## config.mk

```make
export PLATFORM = ihp-sg13g2
export DESIGN_NAME = alg_unit_flat
export DESIGN_NICKNAME = d
export VERILOG_FILES = /design/src/rtl/alg_unit_if.sv /design/src/rtl/alg_unit.sv /design/src/flat_wrapper.sv
export SDC_FILE = /design/constraint.sdc
export NUM_CORES = 1
export LEC_CHECK = 0
export ABC_AREA = 1
export BUFFER_PORTS_ARGS = -buffer_cell sg13g2_buf_2
export CAP_MARGIN = 10
export CORE_MARGIN = 24
export CORE_UTILIZATION = 65
export CTS_CLUSTER_SIZE = 6
export DETAILED_ROUTE_END_ITERATION = 12
export GPL_TIMING_DRIVEN = 1
export PLACE_DENSITY = 0.89
export SLEW_MARGIN = 0
export SYNTH_ARGS = -nofsm -noshare
export SYNTH_HDL_FRONTEND = slang
export SYNTH_SLANG_ARGS = --single-unit
```

## constraint.sdc

```tcl
create_clock -name clk -period 5.7 [get_ports clk]
set_clock_uncertainty 0.2 [all_clocks]
set_input_delay 0.57 -clock clk [delete_from_list [all_inputs] [get_ports clk]]
set_output_delay 0.57 -clock clk [all_outputs]
set_load 0.01 [all_outputs]
```

## src/rtl/alg_unit_if.sv

```systemverilog
// Control and result bundle between the EX stage and the multiply/divide engine.
// master drives the operation request; slave is the engine itself.
interface alg_unit_if #(
  parameter int unsigned WIDTH = 16
) ();
  logic             start;
  logic [2:0]       op_x_bits;
  logic [WIDTH-1:0] opa;
  logic [WIDTH-1:0] opb;
  logic             flush;
  logic             stall;
  logic             done;
  logic [WIDTH-1:0] lo;
  logic [WIDTH-1:0] hi;

  modport master (
    output start, op_x_bits, opa, opb, flush,
    input  stall, done, lo, hi
  );

  modport slave (
    input  start, op_x_bits, opa, opb, flush,
    output stall, done, lo, hi
  );
endinterface

```

## src/rtl/alg_unit.sv

```systemverilog
// Multi-cycle unsigned multiply (shift-add) / divide (restoring) engine with a hi/lo result pair.
// One operand bit per cycle; stall holds the pipeline while iterating.
module alg_unit #(
  parameter int unsigned WIDTH  = 16,
  parameter logic [2:0]  OP_MUL = 3'b011,
  parameter logic [2:0]  OP_DIV = 3'b101
) (
  input logic        clk,
  input logic        reset_n,
  alg_unit_if.slave  bus
);

  localparam int unsigned CntW = $clog2(WIDTH) + 1;

  typedef enum logic [1:0] {StIdle, StMul, StDiv, StDone} state_e;

  state_e             state_q, state_d;
  logic [CntW-1:0]    cnt_q, cnt_d;
  logic [WIDTH-1:0]   a_q, a_d;
  logic [WIDTH-1:0]   b_q, b_d;
  logic [2*WIDTH-1:0] acc_q, acc_d;
  logic [WIDTH-1:0]   hi_q, hi_d;
  logic [WIDTH-1:0]   lo_q, lo_d;

  logic [2*WIDTH-1:0] addend;
  logic [WIDTH:0]     trial;
  logic [WIDTH-1:0]   rem;
  logic               last;

  always_comb begin
    state_d = state_q;
    cnt_d   = cnt_q;
    a_d     = a_q;
    b_d     = b_q;
    acc_d   = acc_q;
    hi_d    = hi_q;
    lo_d    = lo_q;
    addend  = '0;
    trial   = '0;
    rem     = '0;
    last    = (cnt_q == CntW'(WIDTH - 1));

    unique case (state_q)
      StIdle, StDone: begin
        // DONE always leaves after one cycle; a valid start chains straight into the next op.
        state_d = StIdle;
        if (!bus.flush && bus.start && bus.op_x_bits == OP_MUL) begin
          state_d = StMul;
          a_d     = bus.opa;
          b_d     = bus.opb;
          acc_d   = '0;
          cnt_d   = '0;
        end else if (!bus.flush && bus.start && bus.op_x_bits == OP_DIV) begin
          if (bus.opb == '0) begin
            state_d = StDone;
            lo_d    = '1;
            hi_d    = bus.opa;
          end else begin
            state_d = StDiv;
            a_d     = bus.opa;
            b_d     = bus.opb;
            acc_d   = {{WIDTH{1'b0}}, bus.opa};
            cnt_d   = '0;
          end
        end
      end
      StMul: begin
        if (bus.flush) begin
          state_d = StIdle;
        end else begin
          if (b_q[cnt_q[CntW-2:0]]) addend = {{WIDTH{1'b0}}, a_q} << cnt_q;
          acc_d = acc_q + addend;
          cnt_d = cnt_q + 1'b1;
          if (last) begin
            state_d = StDone;
            cnt_d   = '0;
            hi_d    = acc_d[2*WIDTH-1:WIDTH];
            lo_d    = acc_d[WIDTH-1:0];
          end
        end
      end
      StDiv: begin
        if (bus.flush) begin
          state_d = StIdle;
        end else begin
          // acc holds {partial remainder, dividend bits shifting out / quotient bits shifting in}.
          trial = {acc_q[2*WIDTH-1:WIDTH], acc_q[WIDTH-1]};
          if (trial >= {1'b0, b_q}) begin
            rem   = trial[WIDTH-1:0] - b_q;
            acc_d = {rem, acc_q[WIDTH-2:0], 1'b1};
          end else begin
            acc_d = {trial[WIDTH-1:0], acc_q[WIDTH-2:0], 1'b0};
          end
          cnt_d = cnt_q + 1'b1;
          if (last) begin
            state_d = StDone;
            cnt_d   = '0;
            hi_d    = acc_d[2*WIDTH-1:WIDTH];
            lo_d    = acc_d[WIDTH-1:0];
          end
        end
      end
      default: state_d = StIdle;
    endcase
  end

  always_ff @(posedge clk) begin
    if (!reset_n) begin
      state_q <= StIdle;
      cnt_q   <= '0;
      a_q     <= '0;
      b_q     <= '0;
      acc_q   <= '0;
      hi_q    <= '0;
      lo_q    <= '0;
    end else begin
      state_q <= state_d;
      cnt_q   <= cnt_d;
      a_q     <= a_d;
      b_q     <= b_d;
      acc_q   <= acc_d;
      hi_q    <= hi_d;
      lo_q    <= lo_d;
    end
  end

  assign bus.stall = (state_q == StMul) || (state_q == StDiv);
  assign bus.done  = (state_q == StDone);
  assign bus.lo    = lo_q;
  assign bus.hi    = hi_q;

endmodule

```

## src/flat_wrapper.sv

```systemverilog
// flat-port wrapper written by rule: the top's interface ports become plain ports
module alg_unit_flat 
#(
  parameter int unsigned WIDTH  = 16,
  parameter logic [2:0]  OP_MUL = 3'b011,
  parameter logic [2:0]  OP_DIV = 3'b101
)
  (clk, reset_n, bus_start, bus_op_x_bits, bus_opa, bus_opb, bus_flush, bus_stall, bus_done, bus_lo, bus_hi);
  alg_unit_if #(.WIDTH(WIDTH)) bus_i ();
  input logic clk;
  input logic reset_n;
  input wire logic [$bits(bus_i.start)-1:0] bus_start;
  input wire logic [$bits(bus_i.op_x_bits)-1:0] bus_op_x_bits;
  input wire logic [$bits(bus_i.opa)-1:0] bus_opa;
  input wire logic [$bits(bus_i.opb)-1:0] bus_opb;
  input wire logic [$bits(bus_i.flush)-1:0] bus_flush;
  output wire logic [$bits(bus_i.stall)-1:0] bus_stall;
  output wire logic [$bits(bus_i.done)-1:0] bus_done;
  output wire logic [$bits(bus_i.lo)-1:0] bus_lo;
  output wire logic [$bits(bus_i.hi)-1:0] bus_hi;
  assign bus_i.start = bus_start;
  assign bus_i.op_x_bits = bus_op_x_bits;
  assign bus_i.opa = bus_opa;
  assign bus_i.opb = bus_opb;
  assign bus_i.flush = bus_flush;
  assign bus_stall = bus_i.stall;
  assign bus_done = bus_i.done;
  assign bus_lo = bus_i.lo;
  assign bus_hi = bus_i.hi;
  alg_unit #(.WIDTH(WIDTH), .OP_MUL(OP_MUL), .OP_DIV(OP_DIV)) u_core (.clk(clk), .reset_n(reset_n), .bus(bus_i));
endmodule
```

**Word-level counts from Yosys, hierarchy flattened**

Cells that the tools add are included.

- Word-level logic and storage cells: 91
- Output and inout bits: 34
- Bits in registers: 103
- Input bits: 39

- Shift-type cells: 1
- Mux-type cells: 46
- $add $sub $neg: 3
- Equality and inequality tests: 18
- Reduce and logical (&&, ||, !) cells: 14
- Magnitude comparators: 2

Operators with widths:

| operator | count |
|---|---|
| $mux 16 | 20 |
| $mux 32 | 9 |
| $pmux 16 s3 | 2 |
| $pmux 32 s3 | 1 |
| $add 32x32->32 | 1 |
| $shl 16x5->32 | 1 |
| $mux 5 | 5 |
| $ge 17x16->1 | 1 |
| $logic_not 16->1 | 1 |
| $sub 16x16->16 | 1 |
| $ne 2x1->1 const B | 5 |
| $pmux 5 s2 | 1 |
| $mux 2 | 4 |
| $ne 2x2->1 const B | 4 |
| $reduce_and 7->1 | 1 |
| $ne 3x1->1 const B | 2 |
| $reduce_and 3->1 | 2 |
| $add 5x1->5 const B | 1 |
| $eq 5x4->1 const B | 1 |
| $lt 4x5->1 const B | 1 |
| $bmux 1 s4 | 1 |
| $eq 2x2->1 const B | 2 |
| $pmux 2 s2 | 1 |
| $reduce_and 4->1 | 1 |
| other kinds (11) | 15 |

**Longest topological paths before layout**

Gate-level depths: netlist of the first run.

- Word-level depth: 9
- Gate-level depth with buffers: 46
- Depth with buffers taken out: 45

**Worst setup path before layout of the first run**

OpenSTA, ideal clock, no wires.

- Kind: register -> register
- From: register u_core.cnt_q[0]
- To: register u_core.hi_q[15], in the netlist u_core.bus.hi[15]
- Arrival time: 3.248 ns
- Clock period less this slack: 3.567 ns
- Setup time: 0.119 ns
- Path buffers: 1
- Setup slack: 2.133 ns
- Required time: 5.381 ns
- Stages on the path, launching flop included: 45
- Path through: dfrbpq_1 > buf_8 > nand2_2 > nor2b_1 > nor2b_1 > nand3_1 > nand3_1 > nand2_2 > nand3_1 > nor2_2 > a21oi_2 > o21ai_1 > nand2_2 > nand2_2 > nand3_1 > nand2_1 > nand3_1 > nand2_2 > (+9 left out) > nand2_2 > nand3_1 > nand2_2 > nand3_1 > nand2_2 > nand3_1 > nand2_2 > nand2_2 > nand2_2 > nand2_2 > nand2_2 > nand3_1 > nand2_2 > nand2_1 > nand2b_1 > nor2b_2 > nor3_2 > nor2b_2

- Word-level cells in the longest chain between the ends: 9
- Elaborated cells between the ends (all ways): 14
- Those cells by class: 1 x add/sub; 3 x eq/ne; 1 x shift; 8 x mux; 1 x reduce/logical

RTL lines:

| what | RTL line | text |
|---|---|---|
| from (decl) | alg_unit.sv:18 | `logic [CntW-1:0] cnt_q, cnt_d;` |
| from (signal assigned) | alg_unit.sv:118 | `cnt_q <= cnt_d;` |
| $bmux 1 s4 | alg_unit.sv:71 | `if (b_q[cnt_q[CntW-2:0]]) addend = {{WIDTH{1'b0}}, a_q} << cnt_q;` |
| $mux 1 (implied by the code) | alg_unit.sv:71 |  |
| $mux 32 | alg_unit.sv:71 |  |
| $mux 32 | alg_unit.sv:68 | `if (bus.flush) begin` |
| $mux 32 | alg_unit.sv:43 | `unique case (state_q)` |
| $add 32x32->32 | alg_unit.sv:72 | `acc_d = acc_q + addend;` |
| $mux 16 | alg_unit.sv:74 | `if (last) begin` |
| $mux 16 | alg_unit.sv:68 |  |
| $pmux 16 s3 | alg_unit.sv:43 |  |
| to (signal assigned) | alg_unit.sv:122 | `hi_q <= hi_d;` |
| to (decl) | alg_unit.sv:22 | `logic [WIDTH-1:0] hi_q, hi_d;` |

Parallel ways exist; a longest one is shown, timed or not. The select of a mux whose other input is x is not followed.
A chain may end at the register's enable or synchronous reset.

**Final worst setup path of the first run**

Ends and elaborated chain as after synthesis.

==> results of run 1 <==
-- power groups by stage --
stage	clock [mW]	sequential, mW	combinational, mW
after global routing	0.685	1.04	0.283
after floorplan	0	1.04	0.179
after CTS	0.657	1.04	0.248
after detailed placement	0	1.04	0.245
final	0.648	1.04	0.255
after global placement	0	1.04	0.238
-- per-stage QoR --
stage	setup slack [ns]	power (mW)	utilization [%]	area, um^2	hold slack (ns)
4_1_cts	1.31	1.94	77.5	16400	0.134
6_report	1.20	1.94	77.5	16400	0.129
3_5_place_dp	1.36	1.29	73.7	15600	0.121
3_3_place_gp	1.60	1.28	73.7	15600	0.121
5_1_grt	0.788	2.00	77.5	16400	0.149
2_1_floorplan	2.13	1.22	-	14900	0.0893
-- worst min-delay path, cell delays in order, from the launching register on --
cell      delay [ns]
dfrbpq_1        0.17
o21ai_1         0.09
a21oi_1         0.04
-- final cells by class --
class                      count  area (um^2)
timing repair buffer         155         1260
tie                          103          748
multi-input combinational    871         7800
clock inverter                 9         49.0
clock buffer                  17          749
fill                        1001         4760
sequential                   103         5050
inverter                     135          758
-- cells by family (layout without fill, tap and decap cells) --
| group | after synthesis | after routing | share of synthesized area [%] |
|---|---|---|---|
| xor gates and xnor gates | 24 | 24 | 2.46 |
| AOI/OAI and AO/OA | 364 | 364 | 24.8 |
| muxes | 5 | 5 | 0.641 |
| and+or+nand+nor | 478 | 478 | 27.2 |
| other | 1 | 103 | 0.0513 |
| buffers and inverters | 198 | 316 | 9.15 |
| DFF | 103 | 103 | 35.7 |
-- registers in the layout, summed over array words and instances, names as in the netlist --
register	flops
u_core.a_q	16
u_core.acc_q	32
u_core.b_q	16
u_core.bus.hi	16
u_core.bus.lo	16
u_core.cnt_q	5
u_core.state_q	2
-- cells in the final DEF, fill, tap and decap left out, drive strengths merged, types with 6 or more instances in the layout --
cell	synthesis	layout
a21o	18	18
o21ai	149	149
nor2	135	135
nand3	41	41
buf	63	172
nor3	9	9
and2	14	14
nand2b	38	38
nand2	206	206
xnor2	21	21
nor2b	21	21
a221oi	17	17
dfrbpq	103	103
inv	135	144
tiehi	1	103
a21oi	155	155
a22oi	25	25
nor4	6	6
-- worst paths after layout --
path	start	endpoint	slack [ns]
worst max-delay path	u_core.cnt_q[0]	u_core.bus.hi[15]	1.20
worst min-delay path	u_core.bus.lo[2]	u_core.bus.lo[2]	0.13
worst max register to register	u_core.cnt_q[0]	u_core.bus.hi[15]	1.20
worst min register to register	u_core.bus.lo[2]	u_core.bus.lo[2]	0.13
-- routing by layer --
metal	vias to the layer above	part of all wire, %	GRT usage (%)
Metal3	520	41	17.1
Metal2	3774	48	29.0
Metal1	4285	-	-
Metal5	-	0.99	0.226
Metal4	32	11	2.04
-- synth_stat cells (all sizes together), types with 6 or more instances --
master  instances  share of area, %
a22oi          25               1.9
nor4            6              0.46
nand3          41               2.6
a21oi         155                10
xnor2          21               2.2
nor2          135               7.0
a21o           18               1.6
o21ai         149               9.6
and2           14              0.90
nor2b          21               1.4
nand2         206                11
nor3            9              0.68
dfrbpq        103                36
a221oi         17               1.7
nand2b         38               2.5
buf            63               3.8
inv           135               5.4
==> flow_summary.json, run 1 <==
{
  "cts_resized": 0,
  "grt_usage_pct": 11.7,
  "status": "complete, but fails checks",
  "rsz0062_at_grt": "false",
  "cp_max_fo": 8,
  "final.setup.tns_ns": 0,
  "synthToLayoutAreaGrowth_pct": 16.0,
  "route.metal3.wl_mm": 13.7,
  "finalSetupViolCount": 0,
  "antenna_cells": 0,
  "worstHoldPathType": "reg -> reg",
  "fin_cells": 1393,
  "holdBufCountCts": 0,
  "hold_viol_final": 0,
  "root_buffer": "buf_8",
  "p_switching_uw": 408,
  "crit_required_ns": 5.68,
  "io_buffers": 72,
  "gp_congestion": 0.553,
  "dr.pass1.iters": 5,
  "cts.sinks": 103,
  "drt-wirelength-per-cell_um": 24.2,
  "finalWirelength_mm": 33.7,
  "clk_latency_ns": 0.31,
  "htree_levels": 4,
  "hold_path_depth": 2,
  "crit_top_cell": "nand2_2",
  "grt_overflow": 0,
  "synth.ff_latch_count": 103,
  "num_rows": 38,
  "irDropWorstVdd_v": 0.00285,
  "ctsLongestPathBuffers": 2,
  "p_int_mw": 1.53,
  "post-route-period-util_pct": 79.0,
  "crit_slowest_cell": "dfrbpq_1",
  "drv_fanout": 1,
  "drive_gt1_share_pct": 8.83,
  "ios": 73,
  "syn_inst": 1173,
  "clk_pin_slew_ns": 0.03,
  "dr_total_vias": 8611,
  "ys_seq_area_share_pct": 35.7,
  "die_x_um": 196,
  "via_per_inst": 6.18,
  "switching_share_pct": 21.1,
  "ys.flop_type": "dfrbpq_1",
  "fmax_ghz": 0.222,
  "dp_hpwl_mm": 27.8,
  "worst-setup-path-type": "reg -> reg",
  "synthesis.area_um2": 14100,
  "cts_buffers": 17,
  "p_seq_share_pct": 53.4,
  "grt_max_degree": 17,
  "avgSynthCellArea_um2": 12.1,
  "start_util_pct": 66.8,
  "grt_pass1_vias": 8218,
  "finalCriticalPeriod_ns": 4.50,
  "worstPathArrival_ns": 4.48,
  "synth_cell_types": 34,
  "endpoint_kind": "register",
  "die-area_um2": 38200,
  "cts_tree": "built",
  "nWellTaps": 0,
  "grt_first_pass_wirelength_mm": 52.4,
  "wl_metal4_mm": 3.57,
  "tightest_slew_ns": 0.456,
  "wl_metal2_mm": 16.1,
  "p_clk_share_pct": 33.4,
  "start_kind": "register",
  "comb_power_share_pct": 13.1,
  "yosysWarnings": 1,
  "failed_checks": "max-fanout violations",
  "worstRegToRegCells": 46,
  "cp_slowest_stage_delay_ns": 0.25,
  "relSlewSlack_pct": 81.8,
  "critical_path_depth": 46,
  "power_density_nw_per_um2": 118,
  "dp.cells": 1367,
  "fp.dieH_um": 196,
  "drc": 0,
  "crit_buf_inv": 4,
  "ant_nets": 0,
  "p_leak_nw": 384,
  "antenna_found_initial": 0,
  "cpLargestDelayFamily": "simple AND/OR/NAND/NOR gates",
  "slew_violations": 0,
  "drtIter0Drc": 653,
  "num-nets-final": 1425,
  "cts_setup_buffers": 0,
  "cap_viol_max_count": 0,
  "core_area_um2": 21200
}
No activity file was read; power rests on OpenSTA's default activity.
==> run 2: changes to the inputs <==
ABC_AREA = 0   (was 1)
CORE_UTILIZATION = 56   (was 65)
PLACE_DENSITY = 0.81   (was 0.89)
clock period = 4 ns   (was 5.7 ns; I/O delays follow)
==> run 2 against run 1 <==
  * The flow still finishes with violations (max-fanout violations)
  * Critical endpoint is now u_core.acc_q[31]
  * Largest power group unchanged
  * Die area increased by 25%
  * Setup slack got worse by 0.99 ns
  * Combinational power increased by 10%
  * Highest routed layer unchanged
==> flow_summary.json, run 2 <==
{
  "status": "complete, but fails checks",
  "failed_checks": "max-fanout violations",
  "hold_viol_final": 0,
  "p_seq_share_pct": 54.8,
  "die_x_um": 219,
  "p_int_mw": 2.15,
  "dr_total_vias": 9391,
  "drive_gt1_share_pct": 7.16,
  "endpoint_kind": "register",
  "clk_pin_slew_ns": 0.03,
  "p_switching_uw": 527,
  "hold_slack_ns": 0.0805,
  "core_area_um2": 28300,
  "p_clk_share_pct": 34.7,
  "drc": 0,
  "grt_first_pass_wirelength_mm": 60.0,
  "largest_register": "u_core.acc_q",
  "ys_seq_area_share_pct": 30.9,
  "synth.cells.most_frequent": "a21oi_1 (160), o21ai_1 (159), nand2_1 (121), buf_1 (106), dfrbpq_1 (103)",
  "cts_buffers": 17,
  "synth_top_cell_area_share_pct": 30.9,
  "via_per_inst": 6.66,
  "avgSynthCellArea_um2": 13.3,
  "drv_fanout": 1,
  "yosys-top-cells-area": "dfrbpq_1 (31%), a21oi_1 (8.9%), o21ai_1 (8.8%)",
  "dp_hpwl_mm": 32.2,
  "gp_congestion": 0.610,
  "final_common_cell": "a21oi_1",
  "worstRegToRegCells": 19,
  "cts.sinks": 103,
  "tightest_slew_ns": 0.453,
  "synthToLayoutAreaGrowth_pct": 11.8,
  "grt_usage_pct": 10.9,
  "endpoint": "u_core.acc_q[31]",
  "grt_pass1_vias": 9002,
  "wl_metal4_mm": 2.51,
  "post-route-util_pct": 64.4,
  "ctsLongestPathBuffers": 2,
  "power_density_nw_per_um2": 147,
  "worstReg2RegStart": "u_core.cnt_q[1]",
  "grt_max_degree": 17,
  "antenna_found_initial": 0,
  "ys.flop_type": "dfrbpq_1",
  "clk_latency_ns": 0.31,
  "nWellTaps": 0,
  "num-nets-final": 1442,
  "largest_reg_flops": 32,
  "relSlewSlack_pct": 81.9,
  "grt_overflow": 0,
  "syn_inst": 1228,
  "cap_viol_max_count": 0,
  "comb_power_share_pct": 10.5,
  "finalSetupViolCount": 0,
  "htree_levels": 4,
  "r2r_end": "u_core.acc_q[31]",
  "synthesis.area_um2": 16300,
  "fmax_ghz": 0.264,
  "synth_most_common_cell": "a21oi_1",
  "slew_violations": 0,
  "finalCriticalPeriod_ns": 3.79,
  "fp.dieH_um": 219,
  "drt-wirelength-per-cell_um": 28.1,
  "ios": 73,
  "yosys.area.top_type": "dfrbpq_1",
  "cp_max_fo": 8,
  "start_util_pct": 57.6,
  "start_kind": "register",
  "worstPathArrival_ns": 3.77,
  "ant_nets": 0,
  "root_buffer": "buf_8",
  "post-route-period-util_pct": 94.8,
  "synth_cell_types": 35,
  "mostFrequentLayoutCells": "a21oi_1 (160), o21ai_1 (159), nand2_1 (121)",
  "die-area_um2": 47800,
  "dr.pass1.iters": 5,
  "p_leak_nw": 709,
  "route.metal3.wl_mm": 19.6,
  "worstHoldPathType": "in -> reg",
  "antenna_cells": 0,
  "crit_required_ns": 3.97,
  "r2r_slack_ns": 0.21,
  "irDropWorstVdd_v": 0.0114,
  "io_buffers": 72,
  "synth.ff_latch_count": 103,
  "yosysWarnings": 1,
  "num_rows": 44,
  "worst-setup-path-type": "reg -> reg",
  "drtIter0Drc": 714,
  "switching_share_pct": 19.7,
  "finalWirelength_mm": 39.6,
  "cts_tree": "built",
  "crit_path_start": "u_core.cnt_q[1]",
  "wl_metal2_mm": 17.5
}
run 2: cell count changes after synthesis, moves of 35 or more:
cell     delta
xnor2_1    +35
mux2_1     +35
nand2_1    -66
buf_1      +56
nor2_1     -57
inv_1      -85
run 2: worst min path at each step:
stage                         to  slack (ns)         startpoint  cells past startpoint
3_5_place_dp   u_core.bus.lo[14]        0.10  u_core.bus.lo[14]                      2
6_report           u_core.b_q[2]        0.08         bus_opb[2]                      3
4_1_cts            u_core.b_q[1]        0.06         bus_opb[1]                      3
5_1_grt            u_core.b_q[1]        0.07         bus_opb[1]                      3
3_3_place_gp   u_core.bus.lo[14]         0.1  u_core.bus.lo[14]                      2
2_1_floorplan     u_core.b_q[15]        0.09     u_core.b_q[15]                      2
run 2: worst max-delay path, cell delays in order, from the launching register on:
cell and delay [ns]:
dfrbpq_1 0.27, buf_2 0.19, mux2_1 0.13, inv_1 0.04, a221oi_1 0.25, buf_1 0.18, nand3_1 0.18, nor4_1 0.20
or4_1 0.20, a221oi_1 0.17, o21ai_1 0.20, a21o_1 0.21, a221oi_1 0.18, buf_1 0.12, o21ai_1 0.15, nand3_1 0.11
o21ai_1 0.19, mux2_1 0.20, nor4_1 0.19, a21oi_1 0.10
run 2: repair_timing:
action / 4_1_cts / 5_1_grt
hold buffers: 0 / 0
gates resized for setup: 0 / 1
setup endpoints to repair: 0 / 12
setup buffers: 0 / 7
run 2: cell type report:
class / count / area (um^2)
tie cells: 103 / 748
multi-input cells: 951 / 9940
clock inverters: 9 / 49.0
flip-flops and latches: 103 / 5050
inverters: 48 / 270
fillers: 1531 / 10100
repair buffers: 179 / 1450
clock buffers: 17 / 749
run 2: power by group through the flow:
stage                     Clock [mW]  Combinational [mW]  Sequential [mW]
final                          0.931               0.281             1.47
after global placement             0               0.267             1.48
after CTS                      0.945               0.273             1.47
after global routing           0.982               0.307             1.47
after detailed placement           0               0.272             1.48
after floorplan                    0               0.202             1.47
run 2: kinds of logic (layout without fill, tap and decap cells):
family	after synthesis	after routing	synth area share (%)
xor+xnor	75	75	6.67
flops	103	103	30.9
mux	55	55	7.84
buf+inv	173	253	8.14
compound gates	409	409	24.6
simple gates	412	412	21.8
other cells	1	103	0.0445
run 2: metal layers:
layer	track usage (%)	share of wire, %	vias to the layer above
Metal4	0.560	6.3	15
Metal2	24.2	44	4347
Metal1	-	-	4637
Metal5	0	0.15	-
Metal3	19.2	49	392
run 2: through the flow:
step / worst slack (ns) / setup TNS (ns) / total power [mW] / cell area [um^2] / cells
floorplan: 0.859 / 0 / 1.67 / 17100 / 1330
global placement: 0.283 / 0 / 1.75 / 17400 / 1377
detailed placement: 0.121 / 0 / 1.75 / 17400 / 1377
CTS: 0.111 / 0 / 2.69 / 18200 / 1403
global route: -0.00155 / -0.00155 / 2.76 / 18300 / 1410
finish: 0.208 / 0 / 2.68 / 18300 / 1410
==> run 3: changes to the inputs <==
CORE_ASPECT_RATIO = 0.75   (was unset)
CORE_UTILIZATION = 65   (was 56)
CTS_BUF_LIST = sg13g2_buf_4 sg13g2_buf_8 sg13g2_buf_16   (was unset)
PLACE_DENSITY = 0.88   (was 0.81)
clock period = 4.64 ns   (was 4 ns; I/O delays follow)
==> run 3 against run 2 <==
  * The run still ends with max-fanout violations unresolved
  * Cell count is 0.99% lower
  * Total power decreased by 14%
  * Sequential cell count did not move
  * Hold slack improved by 0.044 ns
  * Clock power down 13%
==> flow_summary.json, run 3 (same netlist as run 2, synthesis figures left out) <==
{
  "rsz0062_at_grt": "false",
  "holdBufCountCts": 0,
  "fillers": 1132,
  "largest_register": "u_core.acc_q",
  "start_kind": "register",
  "ant_nets": 0,
  "p_leak_nw": 470,
  "mostFrequentLayoutCells": "a21oi_1 (160), o21ai_1 (159), nand2_1 (121)",
  "grt_max_degree": 17,
  "via_per_inst": 6.80,
  "worst-setup-path-type": "reg -> reg",
  "relSlewSlack_pct": 80.3,
  "slew_violations": 0,
  "cts.sinks": 103,
  "min_from": "u_core.b_q[15]",
  "io_buffers": 72,
  "gp_congestion": 0.630,
  "worstReg2RegStart": "u_core.cnt_q[2]",
  "core_area_um2": 24200,
  "p_total_mw": 2.32,
  "cts_setup_buffers": 0,
  "finalInstanceArea_um2": 18100,
  "fp.dieH_um": 185,
  "num-nets-final": 1428,
  "finalSetupViolCount": 0,
  "failed_checks": "max-fanout violations",
  "status": "complete, but fails checks",
  "drtIter0Drc": 757,
  "drt-wirelength-per-cell_um": 28.9,
  "power_density_nw_per_um2": 128,
  "grt_first_pass_wirelength_mm": 61.1,
  "finalCriticalPeriod_ns": 4.30,
  "ios": 73,
  "final.setup.tns_ns": 0,
  "cts_buffers": 17,
  "dr.pass1.iters": 5,
  "drv_fanout": 1,
  "final_common_cell": "a21oi_1",
  "root_buffer": "buf_8",
  "crit_top_cell": "a221oi_1",
  "largest_reg_flops": 32,
  "dr_total_vias": 9495,
  "cts_tree": "built",
  "cpLargestDelayFamily": "compound AO/OA/AOI/OAI gates",
  "cp_slowest_stage_delay_ns": 0.36,
  "dp_hpwl_mm": 32.8,
  "htree_levels": 4,
  "worstPathArrival_ns": 4.27,
  "crit_slowest_cell": "a221oi_1",
  "endpoint_kind": "register",
  "place_area_um2": 17300,
  "crit_chain": "buf_1, buf_1, nor2_1, a221oi_1, a22oi_1, buf_2, o21ai_1, a221oi_1, a221oi_1, o21ai_1, a21o_1, a221oi_1, nor3_1, nor4_2, a21o_1, nand4_1, a221oi_1, a21oi_1",
  "drc": 0,
  "tightest_slew_ns": 0.494,
  "antenna_found_initial": 0,
  "cap_viol_max_count": 0,
  "antenna_cells": 0,
  "worstHoldPathType": "reg -> reg",
  "crit_required_ns": 4.61,
  "start_util_pct": 67.5,
  "finalWirelength_mm": 40.4,
  "crit_buf_inv": 3,
  "hold_viol_final": 0,
  "irDropWorstVdd_v": 0.00337,
  "nWellTaps": 0,
  "ctsLongestPathBuffers": 2,
  "cts_resized": 0,
  "post-route-period-util_pct": 92.6,
  "hold_slack_ns": 0.124,
  "grt_pass1_vias": 9052,
  "die_x_um": 231,
  "synthToLayoutAreaGrowth_pct": 11.1,
  "crit_path_start": "u_core.cnt_q[2]",
  "clk_pin_slew_ns": 0.03,
  "num_rows": 35,
  "fmax_ghz": 0.233,
  "drive_gt1_share_pct": 6.88,
  "cp_max_fo": 8,
  "die-area_um2": 42800,
  "grt_usage_pct": 12.3,
  "clk_latency_ns": 0.31,
  "grt_overflow": 0
}
-- run 3: cell types whose count changed in the layout (fill, tap and decap cells not counted), sizes merged --
cell	change
buf	-14
-- run 3: metrics by stage --
step / std cells / util [%] / setup slack, ns
2_1_floorplan: 1330 / - / 1.50
3_3_place_gp: 1370 / 71.7 / 0.668
3_5_place_dp: 1370 / 71.7 / 0.467
4_1_cts: 1396 / 75.0 / 0.441
5_1_grt: 1396 / 75.0 / 0.0219
6_report: 1396 / 75.0 / 0.344
-- run 3: power breakdown --
| group | internal [mW] | switching [mW] |
|---|---|---|
| Sequential | 1.24 | 0.0268 |
| Clock | 0.523 | 0.283 |
| Combinational | 0.0912 | 0.152 |
| Total | 1.85 | 0.462 |
-- run 3: layout make-up --
type	count	area (um^2)	share of cell area, %
Sequential cell	103	5050	27.8
Tie cell	103	748	4.12
Clock buffer	17	749	4.13
Timing Repair Buffer	165	1330	7.34
Multi-Input combinational cell	951	9940	54.8
Clock inverter	9	49.0	0.270
Inverter	48	270	1.49
-- run 3: layer usage --
layer | track usage (%) | up-vias | wire length, um
Metal5 | 0.400 | - | 630
Metal4 | 0.446 | 38 | 2890
Metal3 | 22.1 | 507 | 20300
Metal2 | 26.8 | 4343 | 16500
Metal1 | - | 4607 | -
-- run 3: worst paths after layout --
path                  endpoint  slack [ns]  cells after the start
max reg2reg  u_core.bus.hi[12]        0.34                     18
max          u_core.bus.hi[12]        0.34                     18
min reg2reg     u_core.b_q[15]        0.12                      2
min             u_core.b_q[15]        0.12                      2
-- run 3: worst min-delay path: stages (launching register included) --
cell,delay (ns)
dfrbpq_1,0.18
o21ai_1,0.05
a21oi_1,0.06
